**config.mk**
```make
export PLATFORM = asap7
export DESIGN_NAME = dispatch_sequencer
export DESIGN_NICKNAME = d
export VERILOG_FILES = /design/src/rtl/dispatch_sequencer.sv
export SDC_FILE = /design/constraint.sdc
export NUM_CORES = 1
export LEC_CHECK = 0
export BUFFER_PORTS_ARGS = -buffer_cell BUFx3_ASAP7_75t_R
export CORE_MARGIN = 1
export CORE_UTILIZATION = 56
export CORNER = TC
export DETAILED_ROUTE_END_ITERATION = 10
export MAX_ROUTING_LAYER = M5
export PLACE_DENSITY = 0.82
export SLEW_MARGIN = 5
export SYNTH_ARGS = -nofsm -noshare
export SYNTH_HDL_FRONTEND = slang
export SYNTH_SLANG_ARGS = --single-unit
```
**constraint.sdc**
```tcl
# times in ps, capacitances in fF
create_clock -name in_clk -period 490 [get_ports in_clk]
set_input_delay 73.5 -clock in_clk [delete_from_list [all_inputs] [get_ports in_clk]]
set_output_delay 73.5 -clock in_clk [all_outputs]
set_load 1 [all_outputs]
```
**src/rtl/dispatch_sequencer.sv**
```systemverilog
// dispatch_sequencer
//   Buffers fetched instruction words in a small FIFO and presents them one
//   beat at a time to decode. LDP/STP words are issued as two micro-op beats.
//   An HLT freezes the block until reset. A flush discards all buffered work.
//
// Ports
//   in_clk            clock, rising edge
//   in_rst            synchronous active-high reset
//   in_fetch_insnbits instruction word from fetch
//   in_fetch_done     fetch word valid this cycle
//   in_stall          decode cannot accept a beat this cycle
//   in_flush          squash all buffered work
//   out_fetch_stall   fetch word is not accepted this cycle
//   out_insnbits      head instruction word presented to decode
//   out_done          beat valid to decode
//   out_uop_idx       0 = first/only micro-op, 1 = second half of a pair
//   out_cracked       head word is LDP/STP (two beats)
//   out_halted        an HLT has been dispatched
//   out_uop_count     micro-ops dispatched since reset (wraps)
module dispatch_sequencer #(
  parameter int DEPTH = 2,
  parameter int CNT_W = 16
) (
  input  logic             in_clk,
  input  logic             in_rst,
  input  logic [31:0]      in_fetch_insnbits,
  input  logic             in_fetch_done,
  input  logic             in_stall,
  input  logic             in_flush,
  output logic             out_fetch_stall,
  output logic [31:0]      out_insnbits,
  output logic             out_done,
  output logic             out_uop_idx,
  output logic             out_cracked,
  output logic             out_halted,
  output logic [CNT_W-1:0] out_uop_count
);

  localparam int PTR_W = (DEPTH > 1) ? $clog2(DEPTH) : 1;
  localparam int OCC_W = $clog2(DEPTH + 1);

  localparam logic [0:0] S_FIRST  = 1'b0;
  localparam logic [0:0] S_SECOND = 1'b1;

  logic [PTR_W-1:0] rd_ptr_reg;
  logic [PTR_W-1:0] wr_ptr_reg;
  logic [OCC_W-1:0] occ_reg;
  logic [0:0]       state_reg;
  logic             halted_reg;
  logic [CNT_W-1:0] count_reg;

  logic [31:0] entries [DEPTH];
  logic [31:0] head;
  logic        full;
  logic        push;
  logic        transfer;
  logic        pop;
  logic        head_cracked;
  logic        head_hlt;

  function automatic logic [PTR_W-1:0] ptr_inc(input logic [PTR_W-1:0] p);
    if (p == PTR_W'(DEPTH - 1)) begin
      ptr_inc = '0;
    end else begin
      ptr_inc = p + PTR_W'(1);
    end
  endfunction

  // Each buffer entry is its own register so the head mux reads flops
  // directly; entries are cleared on reset so the presented word starts at 0.
  generate
    for (genvar gi = 0; gi < DEPTH; gi++) begin : g_entry
      logic [31:0] entry_reg;
      always_ff @(posedge in_clk) begin
        if (in_rst) begin
          entry_reg <= '0;
        end else if (push && wr_ptr_reg == PTR_W'(gi)) begin
          entry_reg <= in_fetch_insnbits;
        end
      end
      assign entries[gi] = entry_reg;
    end
  endgenerate

  assign head = entries[rd_ptr_reg];

  // LDP: 1010_1000_11xx..., STP: 1010_1001_00xx...
  assign head_cracked = (head[31:22] == 10'b1010100011) ||
                        (head[31:22] == 10'b1010100100);
  // HLT: 1101_0100_010x_..._xxx0_0000
  assign head_hlt     = (head[31:21] == 11'b11010100010) && (head[4:0] == 5'b0);

  assign full     = (occ_reg == OCC_W'(DEPTH));
  assign push     = in_fetch_done && !out_fetch_stall && !in_flush;
  assign transfer = out_done && !in_stall && !in_flush;
  // The first half of a cracked word leaves the head in place for the second.
  assign pop      = transfer && ((state_reg == S_SECOND) || !head_cracked);

  always_ff @(posedge in_clk) begin
    if (in_rst) begin
      rd_ptr_reg <= '0;
      wr_ptr_reg <= '0;
      occ_reg    <= '0;
      state_reg  <= S_FIRST;
      halted_reg <= 1'b0;
      count_reg  <= '0;
    end else if (in_flush) begin
      rd_ptr_reg <= '0;
      wr_ptr_reg <= '0;
      occ_reg    <= '0;
      state_reg  <= S_FIRST;
    end else begin
      if (push) begin
        wr_ptr_reg <= ptr_inc(wr_ptr_reg);
      end
      if (pop) begin
        rd_ptr_reg <= ptr_inc(rd_ptr_reg);
      end
      if (push && !pop) begin
        occ_reg <= occ_reg + OCC_W'(1);
      end else if (pop && !push) begin
        occ_reg <= occ_reg - OCC_W'(1);
      end
      if (transfer) begin
        count_reg <= count_reg + CNT_W'(1);
        if (state_reg == S_FIRST && head_cracked) begin
          state_reg <= S_SECOND;
        end else begin
          state_reg <= S_FIRST;
        end
        if (head_hlt) begin
          halted_reg <= 1'b1;
        end
      end
    end
  end

  // All outputs come from registered state only.
  assign out_fetch_stall = full || halted_reg;
  assign out_done        = (occ_reg != '0) && !halted_reg;
  assign out_insnbits    = head;
  assign out_uop_idx     = (state_reg == S_SECOND);
  assign out_cracked     = head_cracked;
  assign out_halted      = halted_reg;
  assign out_uop_count   = count_reg;

endmodule

```
**asap7_excerpts/config.mk**
```make
# Some lines of asap7/config.mk
# A value set with ?= is a default, which the design's own settings replace.
export DONT_USE_CELLS          = *x1p*_ASAP7* *xp*_ASAP7*
export DONT_USE_CELLS          += SDF* ICG*
export IO_PLACER_H             ?= M4
export IO_PLACER_V             ?= M5
export MIN_ROUTING_LAYER       ?= M2
export MIN_CLK_ROUTING_LAYER   ?= M4
export MAX_ROUTING_LAYER       ?= M7
```
**asap7_excerpts/tech.lef**
```lef
# Some lines of asap7/lef/asap7_tech_1x_201209.lef
LAYER M1
  TYPE ROUTING ;
  DIRECTION VERTICAL ;
  PITCH 0.036 ;
  WIDTH 0.018 ;
END M1
LAYER M2
  TYPE ROUTING ;
  DIRECTION HORIZONTAL ;
  WIDTH 0.018 ;
  PITCH 0.045 0.036 ;
END M2
LAYER M3
  TYPE ROUTING ;
  DIRECTION VERTICAL ;
  PITCH 0.036 ;
  WIDTH 0.018 ;
END M3
LAYER M4
  TYPE ROUTING ;
  DIRECTION HORIZONTAL ;
  PITCH 0.048 ;
  WIDTH 0.024 ;
END M4
LAYER M5
  TYPE ROUTING ;
  DIRECTION VERTICAL ;
  PITCH 0.048 ;
  WIDTH 0.024 ;
END M5
LAYER M6
  TYPE ROUTING ;
  DIRECTION HORIZONTAL ;
  PITCH 0.064 ;
  WIDTH 0.032 ;
END M6
LAYER M7
  TYPE ROUTING ;
  DIRECTION VERTICAL ;
  PITCH 0.064 ;
  WIDTH 0.032 ;
  TYPE ROUTING ;
  DIRECTION VERTICAL ;
END M7
# Some lines of asap7/lef/asap7sc7p5t_28_R_1x_220121a.lef
SITE asap7sc7p5t
  CLASS CORE ;
  SIZE 0.054 BY 0.270 ;
END asap7sc7p5t
```
**asap7_excerpts/setRC.tcl**
```tcl
# Some lines of asap7/setRC.tcl
# kohm/um and fF/um, for estimates until the routed wires are extracted.
set_layer_rc -layer M2 -resistance 4.62311E-02 -capacitance 1.84542E-01
set_layer_rc -layer M3 -resistance 3.63251E-02 -capacitance 1.53955E-01
set_layer_rc -layer M4 -resistance 2.03083E-02 -capacitance 1.89434E-01
set_layer_rc -layer M5 -resistance 1.93005E-02 -capacitance 1.71593E-01
set_layer_rc -layer M6 -resistance 1.18619E-02 -capacitance 1.76146E-01
set_layer_rc -layer M7 -resistance 1.25311E-02 -capacitance 1.47030E-01
set_wire_rc -signal -resistance 3.23151E-02 -capacitance 1.73323E-01
set_wire_rc -clock -resistance 5.13971E-02 -capacitance 1.44549E-01
```
**asap7_excerpts/cells.lib**
```liberty
/* Parts of the Liberty data used for synthesis and timing (excerpt, values as in the source). It
   holds, for a selection of cell families, the type with the most instances after synthesis (run
   1). It also covers part of the worst setup path after layout (run 1). Delay tables are given for
   some arcs of that path, cut to the rows and columns near its slews and loads. Where several
   tables fit an arc's edges, the slowest sets its delay; tables that set no delay on this path are
   left out. All files have the units and conditions of the first. Everything else is left out. */
/* asap7/lib/NLDM/asap7sc7p5t_AO_RVT_TT_nldm_211120.lib.gz */
library (asap7sc7p5t_AO_RVT_TT_nldm_211120) {
  delay_model : table_lookup;
  capacitive_load_unit (1,ff);
  leakage_power_unit : "1pW";
  time_unit : "1ps";
  voltage_unit : "1V";
  input_threshold_pct_fall : 50;
  input_threshold_pct_rise : 50;
  nom_temperature : 25;
  nom_voltage : 0.7;
  output_threshold_pct_fall : 50;
  output_threshold_pct_rise : 50;
  slew_lower_threshold_pct_fall : 10;
  slew_lower_threshold_pct_rise : 10;
  slew_upper_threshold_pct_fall : 90;
  slew_upper_threshold_pct_rise : 90;
  operating_conditions (PVT_0P7V_25C) {
    process : 1;
    temperature : 25;
    voltage : 0.7;
  }
  lu_table_template (delay_template_7x7_x1) {
    variable_1 : input_net_transition;
    variable_2 : total_output_net_capacitance;
  }
  cell (AO21x1_ASAP7_75t_R) {
    area : 0.08748;
    pin (Y) {
      direction : output;
      function : "(A1 * A2) + (B)";
      max_capacitance : 46.08;
      timing () {
        related_pin : "B";
        timing_sense : positive_unate;
        timing_type : combinational;
        when : "(!A1 * A2)";
        cell_fall (delay_template_7x7_x1) {
          index_1 ("5, 10, 20");
          index_2 ("0.72, 1.44, 2.88, 5.76");
          values ( \
            "20.81, 23.8612, 29.1279, 38.7999", \
            "22.0584, 25.1099, 30.3734, 40.0511", \
            "24.6174, 27.6486, 32.9208, 42.6057" \
          );
        }
      }
    }
    pin (A1) {
      direction : input;
      capacitance : 0.556025;
    }
    pin (A2) {
      direction : input;
      capacitance : 0.57002;
    }
    pin (B) {
      direction : input;
      capacitance : 0.570737;
    }
  }
}
/* asap7/lib/NLDM/asap7sc7p5t_INVBUF_RVT_TT_nldm_220122.lib.gz */
library (asap7sc7p5t_INVBUF_RVT_TT_nldm_211120) {
  lu_table_template (delay_template_7x7_x1) {
    variable_1 : input_net_transition;
    variable_2 : total_output_net_capacitance;
  }
  cell (BUFx3_ASAP7_75t_R) {
    area : 0.08748;
    pin (Y) {
      direction : output;
      function : "A";
      max_capacitance : 92.16;
      timing () {
        related_pin : "A";
        timing_sense : positive_unate;
        timing_type : combinational;
        cell_rise (delay_template_7x7_x1) {
          index_1 ("5, 10, 20");
          index_2 ("1.44, 2.88");
          values ( \
            "15.3359, 17.743", \
            "17.108, 19.5031", \
            "20.3993, 22.7706" \
          );
        }
      }
    }
    pin (A) {
      direction : input;
      capacitance : 0.62959;
    }
  }
}
/* asap7/lib/NLDM/asap7sc7p5t_OA_RVT_TT_nldm_211120.lib.gz */
library (asap7sc7p5t_OA_RVT_TT_nldm_211120) {
  cell (OA211x2_ASAP7_75t_R) {
    area : 0.11664;
    leakage_power () {
      value : 158.446;
    }
    pin (Y) {
      direction : output;
      function : "(A1 * B * C) + (A2 * B * C)";
      max_capacitance : 92.16;
    }
    pin (A1) {
      direction : input;
      capacitance : 0.488092;
    }
    pin (A2) {
      direction : input;
      capacitance : 0.516908;
    }
    pin (B) {
      direction : input;
      capacitance : 0.393812;
    }
    pin (C) {
      direction : input;
      capacitance : 0.404454;
    }
  }
}
/* asap7/lib/NLDM/asap7sc7p5t_SEQ_RVT_TT_nldm_220123.lib */
library (asap7sc7p5t_SEQ_RVT_TT_nldm_220123) {
  lu_table_template (delay_template_7x7) {
    variable_1 : input_net_transition;
    variable_2 : total_output_net_capacitance;
  }
  cell (DFFHQNx1_ASAP7_75t_R) {
    area : 0.2916;
    leakage_power () {
      value : 229.737;
    }
    pin (QN) {
      direction : output;
      function : "IQN";
      max_capacitance : 46.08;
      timing () {
        related_pin : "CLK";
        timing_sense : non_unate;
        timing_type : rising_edge;
        cell_fall (delay_template_7x7) {
          index_1 ("40, 80, 160");
          index_2 ("1.44, 2.88");
          values ( \
            "61.2689, 69.5821", \
            "69.0054, 77.3232", \
            "79.4393, 87.7537" \
          );
        }
      }
    }
    pin (CLK) {
      direction : input;
      capacitance : 0.474736;
    }
    pin (D) {
      direction : input;
      capacitance : 0.558822;
    }
    ff (IQN,IQNN) {
      clocked_on : "CLK";
      next_state : "!D";
    }
  }
}
/* asap7/lib/NLDM/asap7sc7p5t_SIMPLE_RVT_TT_nldm_211120.lib.gz */
library (asap7sc7p5t_SIMPLE_RVT_TT_nldm_211120) {
  lu_table_template (delay_template_7x7_x1) {
    variable_1 : input_net_transition;
    variable_2 : total_output_net_capacitance;
  }
  cell (AND2x2_ASAP7_75t_R) {
    area : 0.08748;
    leakage_power () {
      value : 149.786;
    }
    pin (Y) {
      direction : output;
      function : "(A * B)";
      max_capacitance : 92.16;
    }
    pin (A) {
      direction : input;
      capacitance : 0.483326;
    }
    pin (B) {
      direction : input;
      capacitance : 0.526322;
    }
  }
  cell (AND3x1_ASAP7_75t_R) {
    area : 0.08748;
    pin (Y) {
      direction : output;
      function : "(A * B * C)";
      max_capacitance : 46.08;
      timing () {
        related_pin : "A";
        timing_sense : positive_unate;
        timing_type : combinational;
        cell_rise (delay_template_7x7_x1) {
          index_1 ("10, 20, 40");
          index_2 ("0.72, 1.44");
          values ( \
            "23.199, 27.0287", \
            "26.0651, 29.7847", \
            "30.938, 34.7693" \
          );
        }
      }
    }
    pin (A) {
      direction : input;
      capacitance : 0.589755;
    }
    pin (B) {
      direction : input;
      capacitance : 0.553015;
    }
    pin (C) {
      direction : input;
      capacitance : 0.55229;
    }
  }
  cell (NAND2x1_ASAP7_75t_R) {
    area : 0.08748;
    leakage_power () {
      value : 91.2355;
    }
    pin (Y) {
      direction : output;
      function : "(!A) + (!B)";
      max_capacitance : 46.08;
    }
    pin (A) {
      direction : input;
      capacitance : 0.990183;
    }
    pin (B) {
      direction : input;
      capacitance : 0.990331;
    }
  }
  cell (OR3x1_ASAP7_75t_R) {
    area : 0.08748;
    pin (Y) {
      direction : output;
      function : "(A) + (B) + (C)";
      max_capacitance : 46.08;
      timing () {
        related_pin : "B";
        timing_sense : positive_unate;
        timing_type : combinational;
        cell_fall (delay_template_7x7_x1) {
          index_1 ("20, 40");
          index_2 ("0.72, 1.44");
          values ( \
            "30.9661, 34.5532", \
            "35.4464, 39.0772" \
          );
        }
      }
    }
    pin (A) {
      direction : input;
      capacitance : 0.591509;
    }
    pin (B) {
      direction : input;
      capacitance : 0.553062;
    }
    pin (C) {
      direction : input;
      capacitance : 0.553348;
    }
  }
}
```
# == Word level (Yosys, flattened, before mapping) ==
# Index checks and enable logic that the tools add are counted.
# totals
ff_bits,86
latchBits,0
ram_bits,0
romBits,0
inputBits,37
n_memories,0
# op_classes
n_addsub,5
n_mul,0
n_div,0
n_lt_le_gt_ge,1
n_eq_ne,4
shifts,0
mux,8
bitwise_logic,4
n_reduce_logical,28
# op_table
cell,n
two-way mux 32 bit,3
"== test 10 bit, second input constant",2
"adder 16 x 1 -> 16 bit, second input constant",1
logical AND 1 bit,12
"== test 11 bit, second input constant",1
logical NOT 1 bit,7
logical NOT 5 bit,1
two-way mux 2 bit,2
nonzero test 2 bit,2
logical OR 1 bit,3
two-way mux 1 bit,3
inverter 1 bit,3
AND reduction 3 bit,1
"adder 1 bit, second input constant",2
"adder 2 x 1 -> 2 bit, second input constant",1
"== test 2 bit, second input constant",1
"greater-or-equal comparator 2 bit, second input constant",1
inverter 1 -> 2 bit,1
AND reduction 2 bit,1
OR reduction 2 bit,1
"subtractor 2 x 1 -> 2 bit, second input constant",1

# == Longest topological paths before layout ==
# Gate-level depths: netlist (run 1).
# depth
ltp_word,12
depth_mapped,9

# == Worst setup path before layout (run 1) ==
# No wires, ideal clock.
# synth_path
kind,flip-flop to flip-flop
start,reg occ_reg[0]
end,"reg count_reg[15], in the netlist out_uop_count[15]"
setup_time_ps,14.8
arrival_ps,379.1
required_time_ps,475.2
setup_slack_ps,96.0
stages_incl_launch_ff,10
synth_period_minus_slack_ps,394.0
path_cell_list,DFFHQNx1 -> AND2x4 -> OR4x1 -> BUFx3 -> OR4x1 -> BUFx6f -> OR5x1 -> OR5x1 -> XNOR2x1 -> AND2x4
# synth_between
elab_chain_len,5
# synth_rtl
element,line_no,source
"start, declared",47,logic [OCC_W-1:0] occ_reg;
"start signal, assigned",120,occ_reg <= occ_reg + OCC_W'(1);
"start signal, assigned",122,occ_reg <= occ_reg - OCC_W'(1);
nonzero test 2 bit,140,assign out_done = (occ_reg != '0) && !halted_reg;
logical AND 1 bit,140,
logical AND 1 bit (2 in a row),95,assign transfer = out_done && !in_stall && !in_flush;
AND reduction 2 bit (no source line),-,
"end signal, assigned",125,count_reg <= count_reg + CNT_W'(1);
"end, declared",50,logic [CNT_W-1:0] count_reg;
# Every way passes these cells.
# A chain may end at the register's enable or synchronous reset.

# == Final worst setup path (run 1) ==
# layout_path
start,reg rd_ptr_reg
end,out out_cracked
# layout_between
elab_chain_len,6
word_cells_on_any_way,7
classes_between,2 x eq/ne; 3 x mux; 1 x bitwise; 1 x reduce/logical
# layout_rtl
element,line_no,source
"start, declared",45,logic [PTR_W-1:0] rd_ptr_reg;
"start signal, assigned",117,rd_ptr_reg <= ptr_inc(rd_ptr_reg);
inverter 1 -> 2 bit (not written as such) (*),85,assign head = entries[rd_ptr_reg];
two-way mux 32 bit (not written as such) (*) (3 in a row),85,
== test 10 bit (on tied branches),"88, 89",
logical OR 1 bit (*),88,assign head_cracked = (head[31:22] == 10'b1010100011) ||
"end, declared",34,"output logic out_cracked,"
# Mark *: on every way between the ends. The rest lies on a longest branch, timed or not. The select of a mux whose other input is x is not followed.

# == Use of the excerpt's cells after synthesis (run 1) ==
# synth_cell_usage
cell,n,total_area_um2
DFFHQNx1,86,25.078
NAND2x1,71,6.211
OA211x2,64,7.465
AND2x2,42,3.674
AND3x1,11,0.962
OR3x1,7,0.612
AO21x1,6,0.525
BUFx3,1,0.087
types not in the excerpt (16),129,12.072
all cells,417,56.687

# == Cell delays on the worst setup path of the routed design (run 1) ==
# Extracted parasitics: loads include the wires, and delays are computed at the effective capacitance, not at the whole load.
# layout_path_start
kind,flip-flop to output port
launch_clk_at_ps,66.4
# layout_arcs
cell,pins,edges,wire_delay_in_ps,input_slew_ps,output_load_fF,cell_delay_ps
DFFHQNx1,CLK -> QN,rise -> fall,0.0,41.1,2.03,64.8
BUFx3,A -> Y,fall -> fall,0.2,29.9,22.43,45.5
AND2x2,A -> Y,fall -> fall,7.5,65.2,0.70,36.6
AO21x1,B -> Y,fall -> fall,0.1,9.6,2.67,29.4
OR3x1,B -> Y,fall -> fall,0.2,23.7,1.06,33.5
NAND2x1,B -> Y,fall -> rise,0.1,14.8,1.86,16.6
AND3x1,A -> Y,rise -> rise,0.1,24.3,1.06,28.8
BUFx3,A -> Y,rise -> rise,0.2,15.8,1.11,18.5
# layout_capture
arrival_ps,348.3
required_time_ps,416.5
setup_slack_ps,68.2

==> metrics.cfg, run 1 <==
[status]
status=completed

[yosys]
ys_ff_latch=86
syn-cell-area_um2=56.7
syn_nets=454
yosysWarnings=1
ys_seq_area_frac=0.442
syn_area_per_cell_um2=0.136
syn_inst=417
yosys.cell_types.count=24

[clocking]
cts-buffers-inserted=9
root_buffer=BUFx2
cts_tree=done
htree_levels=3
hold_buffers=0
cts.sinks=86
postCtsSetupRepairBufs=0
cts_buffer_depth=2
path_clk_slew_ps=41
cts_resized=0
clk_latency_ps=67

[timing]
hold_violations=0
timing.setup.tns_ps=0
rsz0062_at_grt=no
tightestPinTransition_ps=253
fin_crit_ps=422
maxSlewHeadroom=0.210
setup_viol=0
clock.fmax_mhz=2370
report.final.slew_viol_count=0
min_period_over_period=0.861
finClkSkew_ps=6.02

[power]
ir_drop_uv=2440
p_leak_nw=65.9
p_per_area_nw_per_um2=6280

[worst_setup_path]
arrival_ps=348
required_ps=417
timing_worst_setup_path_type=reg -> out
end_kind=output port
critPathLaunchType=flop
path_max_fanout=33

[final_layout]
area_growth_pct=18.0
nNetsFinal=529
largest_register_ffs=64
final_cells=569
drive_above_1_share=0.471
num_antenna_cells=0

[routing]
viasPerCell=7.02
vias=3996
first_iter_violations=144
drt_pass1_iterations=4
drt_wl_total_um=1070
ant_nets=0
route.detailed.drc=0
drt-wirelength-per-cell_um=1.87

[floorplanning]
floorplan.initialDensity=0.584
dieArea_um2=145
die_h_um=12.1
coreArea_um2=97.1
die_w_um=12.1
num_io_pins=90
row_count=36

[placement]
dp_hpwl_um=718
gp_congestion=0.566
place_inst=553
port_buffers=89

[global_routing]
grt_pass1_wl_um=1760
grt_pass1_vias=3749
grt_max_degree=81
grt_overflow=0
grt_usage=0.118

[flow_run]
drv_cap=0

[min_path]
min_path_type=in -> reg

[placed cells by master (no fill, tap or decap), drive strengths merged]
cell    instances
OA211          64
INV            31
NAND2          71
NOR2            2
AO21            6
OR5             7
AND3           11
OR3             7
OAI21           6
NAND3           1
AND2           44
OR2             3
XNOR2          11
AND5            1
AND4            2
DFFHQN         86
OR4             7
AOI21          29
BUF           108
[routing by layer]
metal | track usage | vias up | wire length [um]
M1 | - | 1574 | -
M2 | 0.224 | 2134 | 439
M3 | 0.161 | 228 | 493
M4 | 0.0225 | 60 | 80
M5 | 0.0401 | 0 | 52
M6 | - | 0 | 0
M7 | - | - | 0
[area by class of cell]
class,count,area (um^2)
Clock buffer,14,1.82
Inverter,29,1.31
Clock inverter,2,0.175
Multi-Input combinational cell,272,28.1
Tap cell,72,2.10
Timing Repair Buffer,94,8.34
Sequential cell,86,25.1
Fill cell,498,30.2
[metrics by stage]
stage          power (mW)  hold slack (ps)   util  cell area (um^2)  worst slack (ps)
3_5_place_dp        0.288             57.1  0.668              64.9              95.7
4_1_cts             0.421             10.5  0.689              66.9              67.8
5_1_grt             0.430             6.63  0.689              66.9              53.6
3_3_place_gp        0.287             55.9  0.668              64.9               100
6_report            0.420             12.4  0.689              66.9              68.2
2_1_floorplan       0.268             54.1      -              56.7              96.0
[cells in the mapped netlist]
cell | count | area (um^2)
AND4x1 | 2 | 0.204
OR4x1 | 7 | 0.714
OR2x2 | 3 | 0.262
AND3x1 | 11 | 0.962
DFFHQNx1 | 86 | 25.1
XNOR2x1 | 1 | 0.175
OAI21x1 | 6 | 0.700
BUFx2 | 28 | 2.04
AND2x2 | 42 | 3.67
NAND2x1 | 71 | 6.21
INVx1 | 28 | 1.22
AOI21x1 | 29 | 3.38
NAND3x1 | 1 | 0.160
AND5x1 | 1 | 0.117
BUFx6f | 1 | 0.146
OR5x1 | 7 | 0.816
BUFx3 | 1 | 0.0875
AO21x1 | 6 | 0.525
OR3x1 | 7 | 0.612
XNOR2x2 | 10 | 1.60
OA211x2 | 64 | 7.46
AND2x4 | 2 | 0.292
NOR2x1 | 2 | 0.175
INVx2 | 1 | 0.0583
[cells by family (layout without fill, tap and decap cells)]
kind of cell / after synthesis / count (layout) / share of synthesized area
simple gates: 156 / 156 / 0.251
compound gates: 105 / 105 / 0.213
flops: 86 / 86 / 0.442
buf+inv: 59 / 139 / 0.0628
xor+xnor: 11 / 11 / 0.0314
[worst paths after layout]
kind	from	slack, ps	cells after the start	to
hold reg to reg	out_halted$_SDFFE_PP0P_	58	1	out_halted$_SDFFE_PP0P_
hold / removal	in_rst	12	2	out_halted$_SDFFE_PP0P_
setup / recovery	rd_ptr_reg$_SDFFE_PP0P_	68	7	out_cracked
setup reg to reg	occ_reg[0]$_SDFFE_PP0P_	89	7	out_uop_count[15]$_SDFFE_PP0P_
[where the power goes]
| part | switching, mW | internal [mW] |
|---|---|---|
| sequential | 0.00511 | 0.215 |
| combinational | 0.0249 | 0.0328 |
| clock | 0.0718 | 0.0700 |
| total | 0.102 | 0.318 |
[critical path: stages (launching register included)]
cell	delay, ps
DFFHQNx1	65
BUFx3	45
AND2x2	37
AO21x1	29
OR3x1	33
NAND2x1	17
AND3x1	29
BUFx3	18
Power figures use the tool's default switching activity.
==> run 2: changes to the inputs <==
--- a/config.mk
+++ b/config.mk
@@ -12,6 +12,7 @@
 export DETAILED_ROUTE_END_ITERATION = 10
 export MAX_ROUTING_LAYER = M5
 export PLACE_DENSITY = 0.82
+export REMOVE_ABC_BUFFERS = 1
 export SLEW_MARGIN = 5
 export SYNTH_ARGS = -nofsm -noshare
 export SYNTH_HDL_FRONTEND = slang
==> run 2 against run 1 <==
Compared with the run above:
- critical path depth unchanged
- register-to-register slack hardly changed
- clock skew decreased by 0.11 ps
- worst setup slack worse by 3.5 ps
- critical endpoint unchanged
- largest cell class unchanged
==> metrics.cfg, run 2 (synthesis results as in run 1) <==
[status]
status=completed

[worst_setup_path]
worst-path-buf-inv=2  ; unchanged
cp_slowest_stage_delay_ps=65  ; about the same
required_ps=417  ; about the same
path_cells=BUFx3 -> AND2x2 -> AO21x1 -> OR3x1 -> NAND2x1 -> AND3x1 -> BUFx3
critPathTopFamily=simple AND/OR/NAND/NOR gates
path_max_fanout=33  ; unchanged
critPathLaunchType=flop
end_kind=output port
arrival_ps=352  ; +4 ps
timing_worst_setup_path_type=reg -> out
critPathMostFrequentCell=BUFx3
critical-path-slowest-cell=DFFHQNx1

[timing]
rsz0062_at_grt=no
setup_viol=0  ; unchanged
maxSlewHeadroom=0.239  ; +0.0287
hold_violations=0  ; unchanged
min_period_over_period=0.868  ; +0.00717
fin_crit_ps=425  ; +3.51 ps
tightestPinTransition_ps=244  ; -9.18 ps
finClkSkew_ps=5.91  ; -0.105 ps
clock.fmax_mhz=2350  ; -0.83%
report.final.slew_viol_count=0  ; unchanged

[clocking]
cts_tree=done
clk_latency_ps=66  ; about the same
htree_levels=3  ; unchanged
cts_buffer_depth=2  ; unchanged
cts-buffers-inserted=9  ; unchanged
cts_resized=0  ; unchanged
root_buffer=BUFx2
cts.sinks=86  ; unchanged
hold_buffers=0  ; unchanged
path_clk_slew_ps=40  ; -2 ps
postCtsSetupRepairBufs=0  ; unchanged

[final_layout]
multi_input_area_um2=28.1  ; unchanged
final_util=0.685  ; -0.00345
nNetsFinal=529  ; unchanged
largest_register_ffs=64  ; unchanged
final_common_cell=BUFx3
final_cells=568  ; -0.18%
fillers=513  ; +3.0%
drive_above_1_share=0.470  ; -0.00107
area_growth_pct=17.4
seq_area_um2=25.1  ; unchanged
layout_common_cells=BUFx3 (92), DFFHQNx1 (86), NAND2x1 (71), OA211x2 (64), AND2x2 (42)
num_antenna_cells=0  ; unchanged

[min_path]
min_path_type=in -> reg

[power]
p_leak_nw=65.4  ; -0.81%
report.power.total_uw=403  ; -3.9%
p_per_area_nw_per_um2=6060  ; -3.4%
ir_drop_uv=2430  ; -0.65%

[routing]
drt_pass1_iterations=4  ; unchanged
first_iter_violations=128  ; -11%
viasPerCell=7.02  ; about the same
vias=3987  ; -0.23%
ant_nets=0  ; unchanged
drt-wirelength-per-cell_um=1.85  ; -1.0%
drt_wl_total_um=1050  ; -1.2%
route.detailed.drc=0  ; unchanged

[placement]
port_buffers=89  ; unchanged
gp_congestion=0.553  ; -2.3%
dp_hpwl_um=714  ; -0.54%
place_inst=553  ; unchanged

[floorplanning]
row_count=36  ; unchanged
coreArea_um2=97.1  ; unchanged
dieArea_um2=145  ; unchanged
die_h_um=12.1  ; unchanged
floorplan.initialDensity=0.584  ; unchanged
num_io_pins=90  ; unchanged
die_w_um=12.1  ; unchanged

[flow_run]
drv_cap=0  ; unchanged

[global_routing]
grt_overflow=0  ; unchanged
grt_pass1_wl_um=1750  ; -0.80%
grt_usage=0.117  ; -0.00151
grt_pass1_vias=3780  ; +0.83%
grt_max_degree=81  ; unchanged

[run 2: changes by cell type in the layout (fill, tap and decap cells not counted)]
cell	change
BUFx10	+1
BUFx24	-1
INVx5	-1
[run 2: path summary, 6_finish.rpt]
check	startpoint	end	slack, ps	cells after the start
min	in_rst	out_halted$_SDFFE_PP0P_	13	2
max reg2reg	occ_reg[0]$_SDFFE_PP0P_	out_uop_count[15]$_SDFFE_PP0P_	91	7
max	rd_ptr_reg$_SDFFE_PP0P_	out_cracked	65	7
min reg2reg	out_halted$_SDFFE_PP0P_	out_halted$_SDFFE_PP0P_	54	1
[run 2: cell type report]
type / instances / area share
clock inverter: 1 / 0.00110
inverter: 29 / 0.0197
clock buffer: 14 / 0.0239
tap: 72 / 0.0316
multi-input combinational: 272 / 0.422
sequential: 86 / 0.377
timing repair buffer: 94 / 0.125
[run 2: metrics by stage]
| stage | TNS, ps | setup WS, ps | cell area [um^2] | hold slack (ps) |
|---|---|---|---|---|
| after global placement | 0 | 102 | 64.9 | 56.0 |
| after detailed placement | 0 | 95.4 | 64.9 | 56.6 |
| after floorplan | -62.5 | -14.2 | 54.4 | 54.1 |
| after CTS | 0 | 61.1 | 66.5 | 11.3 |
| final | 0 | 64.7 | 66.5 | 12.9 |
| after global routing | 0 | 47.6 | 66.5 | 7.97 |
[run 2: layer usage]
metal  part of all wire  wire length, um  up-vias  GRT usage
M5                0.051               54        0     0.0376
M7                    0                0        -          -
M2                 0.40              416     2125      0.203
M6                    0                0        0          -
M3                 0.49              511      226      0.172
M1                    -                -     1573          -
M4                0.067               71       63     0.0255
[run 2: power by group]
group | switching [mW] | internal, mW
logic | 0.0247 | 0.0328
registers | 0.00503 | 0.215
clock network | 0.0686 | 0.0570
==> run 3: changes to the inputs <==
--- a/config.mk
+++ b/config.mk
@@ -5,13 +5,13 @@
 export SDC_FILE = /design/constraint.sdc
 export NUM_CORES = 1
 export LEC_CHECK = 0
-export BUFFER_PORTS_ARGS = -buffer_cell BUFx3_ASAP7_75t_R
 export CORE_MARGIN = 1
-export CORE_UTILIZATION = 56
+export CORE_UTILIZATION = 63
 export CORNER = TC
 export DETAILED_ROUTE_END_ITERATION = 10
+export DONT_BUFFER_PORTS = 1
 export MAX_ROUTING_LAYER = M5
-export PLACE_DENSITY = 0.82
+export PLACE_DENSITY = 0.81
 export REMOVE_ABC_BUFFERS = 1
 export SLEW_MARGIN = 5
 export SYNTH_ARGS = -nofsm -noshare
==> run 3 against run 2 <==
Compared with the run above:
- wire length fell by 5.4%
- clock power grew 36%
- clock skew grew 1.9 ps
- sequential power barely moved
- global-route usage up 0.48 points
- non-clock buffer count down 86
- sequential share of layout area rose by 4.3 points
- total power increased by 7.3%
- core utilization up 0.33 points
- first-iteration DRC count down 10%
- cell count decreased by 16%
- die area decreased by 9.3%
- critical path type unchanged
- highest routed layer unchanged
==> metrics.cfg, run 3 (synthesis results as in run 1) <==
[clocking]
path_clk_slew_ps=47  ; +7 ps
postCtsSetupRepairBufs=0  ; unchanged
cts_tree=done
clk_latency_ps=69  ; +2 ps
cts.sinks=86  ; unchanged
root_buffer=BUFx2
cts_buffer_depth=2  ; unchanged
cts-buffers-inserted=9  ; unchanged
htree_levels=3  ; unchanged

[floorplanning]
row_count=34  ; -5.6%
dieArea_um2=132  ; -9.3%
die_w_um=11.5  ; -4.8%
die_h_um=11.5  ; -4.8%
floorplan.initialDensity=0.653  ; +0.0697
num_io_pins=90  ; unchanged
coreArea_um2=86.8  ; -11%

[flow_run]
drv_cap=0  ; unchanged

[power]
ir_drop_uv=2270  ; -6.4%
internal-power_uw=330  ; +8.2%
sw_frac_of_total=0.238  ; -0.00581
p_per_area_nw_per_um2=7250  ; +20%
p_leak_nw=54.5  ; -17%
report.power.total_uw=433  ; +7.3%
comb_power_share=0.096  ; -0.047
seqPwrFrac=0.508  ; -0.038
switching_power_uw=103  ; +4.8%
p_clk_frac=0.396  ; +0.085

[final_layout]
layout_common_cells=DFFHQNx1 (86), NAND2x1 (71), OA211x2 (64), AND2x2 (42), AOI21x1 (29)
finalInstanceArea_um2=59.7  ; -10%
nNetsFinal=443  ; -16%
num_antenna_cells=0  ; unchanged
largest_register_ffs=64  ; unchanged
drive_above_1_share=0.360  ; -0.110
seq_area_um2=25.1  ; unchanged
final_cells=479  ; -16%
fillers=450  ; -12%
multi_input_area_um2=28.1  ; unchanged
final_common_cell=DFFHQNx1
final_util=0.689  ; +0.00329
area_growth_pct=5.38

[min_path]
min_path_type=in -> reg

[worst_setup_path]
arrival_ps=373  ; +21 ps
path_max_fanout=23  ; -30%
critPathLaunchType=flop
timing_worst_setup_path_type=reg -> out
end_kind=output port
required_ps=417  ; about the same

[routing]
first_iter_violations=115  ; -10%
viasPerCell=7.59  ; +8.2%
wl_m3_um=437  ; -14%
drt-wirelength-per-cell_um=2.08  ; +12%
drt_pass1_iterations=2  ; -2
route.detailed.drc=0  ; unchanged
ant_nets=0  ; unchanged
vias=3637  ; -8.8%
drt_wl_total_um=996  ; -5.4%
m4_length_um=111  ; +56%
wl_m2_um=394  ; -5.3%

[timing]
fin_crit_ps=447  ; +21.2 ps
report.final.slew_viol_count=0  ; unchanged
maxSlewHeadroom=0.221  ; -0.0177
rsz0062_at_grt=no
hold-worst-slack_ps=6.00  ; -6.87 ps
setup_viol=0  ; unchanged
tightestPinTransition_ps=249  ; +5.66 ps
hold_violations=0  ; unchanged
clock.fmax_mhz=2240  ; -4.8%
min_period_over_period=0.911  ; +0.0433
timing.setup.tns_ps=0  ; unchanged
worst_slack_ps=43.5  ; -21.2 ps
finClkSkew_ps=7.83  ; +1.92 ps

[placement]
placed_area_um2=57.1  ; -12%
dp_slack_ps=67.6  ; -27.9 ps
dp_hpwl_um=672  ; -5.9%
port_buffers=0  ; -100%
gp_congestion=0.579  ; +4.8%
place_inst=461  ; -17%

[global_routing]
grt_pass1_wl_um=1630  ; -6.9%
grt_usage=0.121  ; +0.00476
grt_pass1_vias=3363  ; -11%
grt_max_degree=81  ; unchanged
grt_overflow=0  ; unchanged

[status]
status=completed

## run 3: cell types whose count changed in the layout (fill, tap and decap cells not counted), sizes merged
cell	change
BUF	-86
INV	+1
## run 3: layer usage
layer	GRT usage	share of wire	vias up
M4	0.0436	0.11	61
M3	0.169	0.44	229
M5	0.0348	0.052	0
M6	-	0	0
M2	0.213	0.40	1945
M1	-	-	1402
M7	-	0	-
## run 3: timing repair
action / in CTS / in global routing
setup endpoints to repair: 0 / 0
endpoints found under the hold margin: 2 / 0
gates resized for setup: 0 / 0
hold buffers: 2 / 0
## run 3: final cells by class
type,count,area share
multi-input cells,272,0.470
well taps,68,0.0332
flip-flops and latches,86,0.420
clock inverters,2,0.00391
clock buffers,14,0.0383
repair buffers,8,0.0132
inverters,29,0.0220
## run 3: worst paths after layout
kind	slack [ps]	endpoint	startpoint	cells past startpoint
setup / recovery	43	out_cracked	rd_ptr_reg$_SDFFE_PP0P_	6
hold / removal	6	out_halted$_SDFFE_PP0P_	in_rst	2
setup reg to reg	59	out_uop_count[15]$_SDFFE_PP0P_	occ_reg[0]$_SDFFE_PP0P_	7
hold reg to reg	55	out_halted$_SDFFE_PP0P_	out_halted$_SDFFE_PP0P_	1
## run 3: critical path: stages, from the launching register on
cell,delay [ps]
DFFHQNx1,65
INVx2,64
BUFx3,55
AOI21x1,31
OR3x1,37
NAND2x1,18
AND3x1,31
## run 3: power groups by stage
| stage | clock network, mW | logic [mW] | registers, mW |
|---|---|---|---|
| final | 0.171 | 0.0414 | 0.220 |
| after global routing | 0.178 | 0.0439 | 0.221 |
| after CTS | 0.172 | 0.0418 | 0.220 |
| after detailed placement | 0 | 0.0411 | 0.230 |
| after global placement | 0 | 0.0408 | 0.230 |
| after floorplan | 0 | 0.0369 | 0.229 |
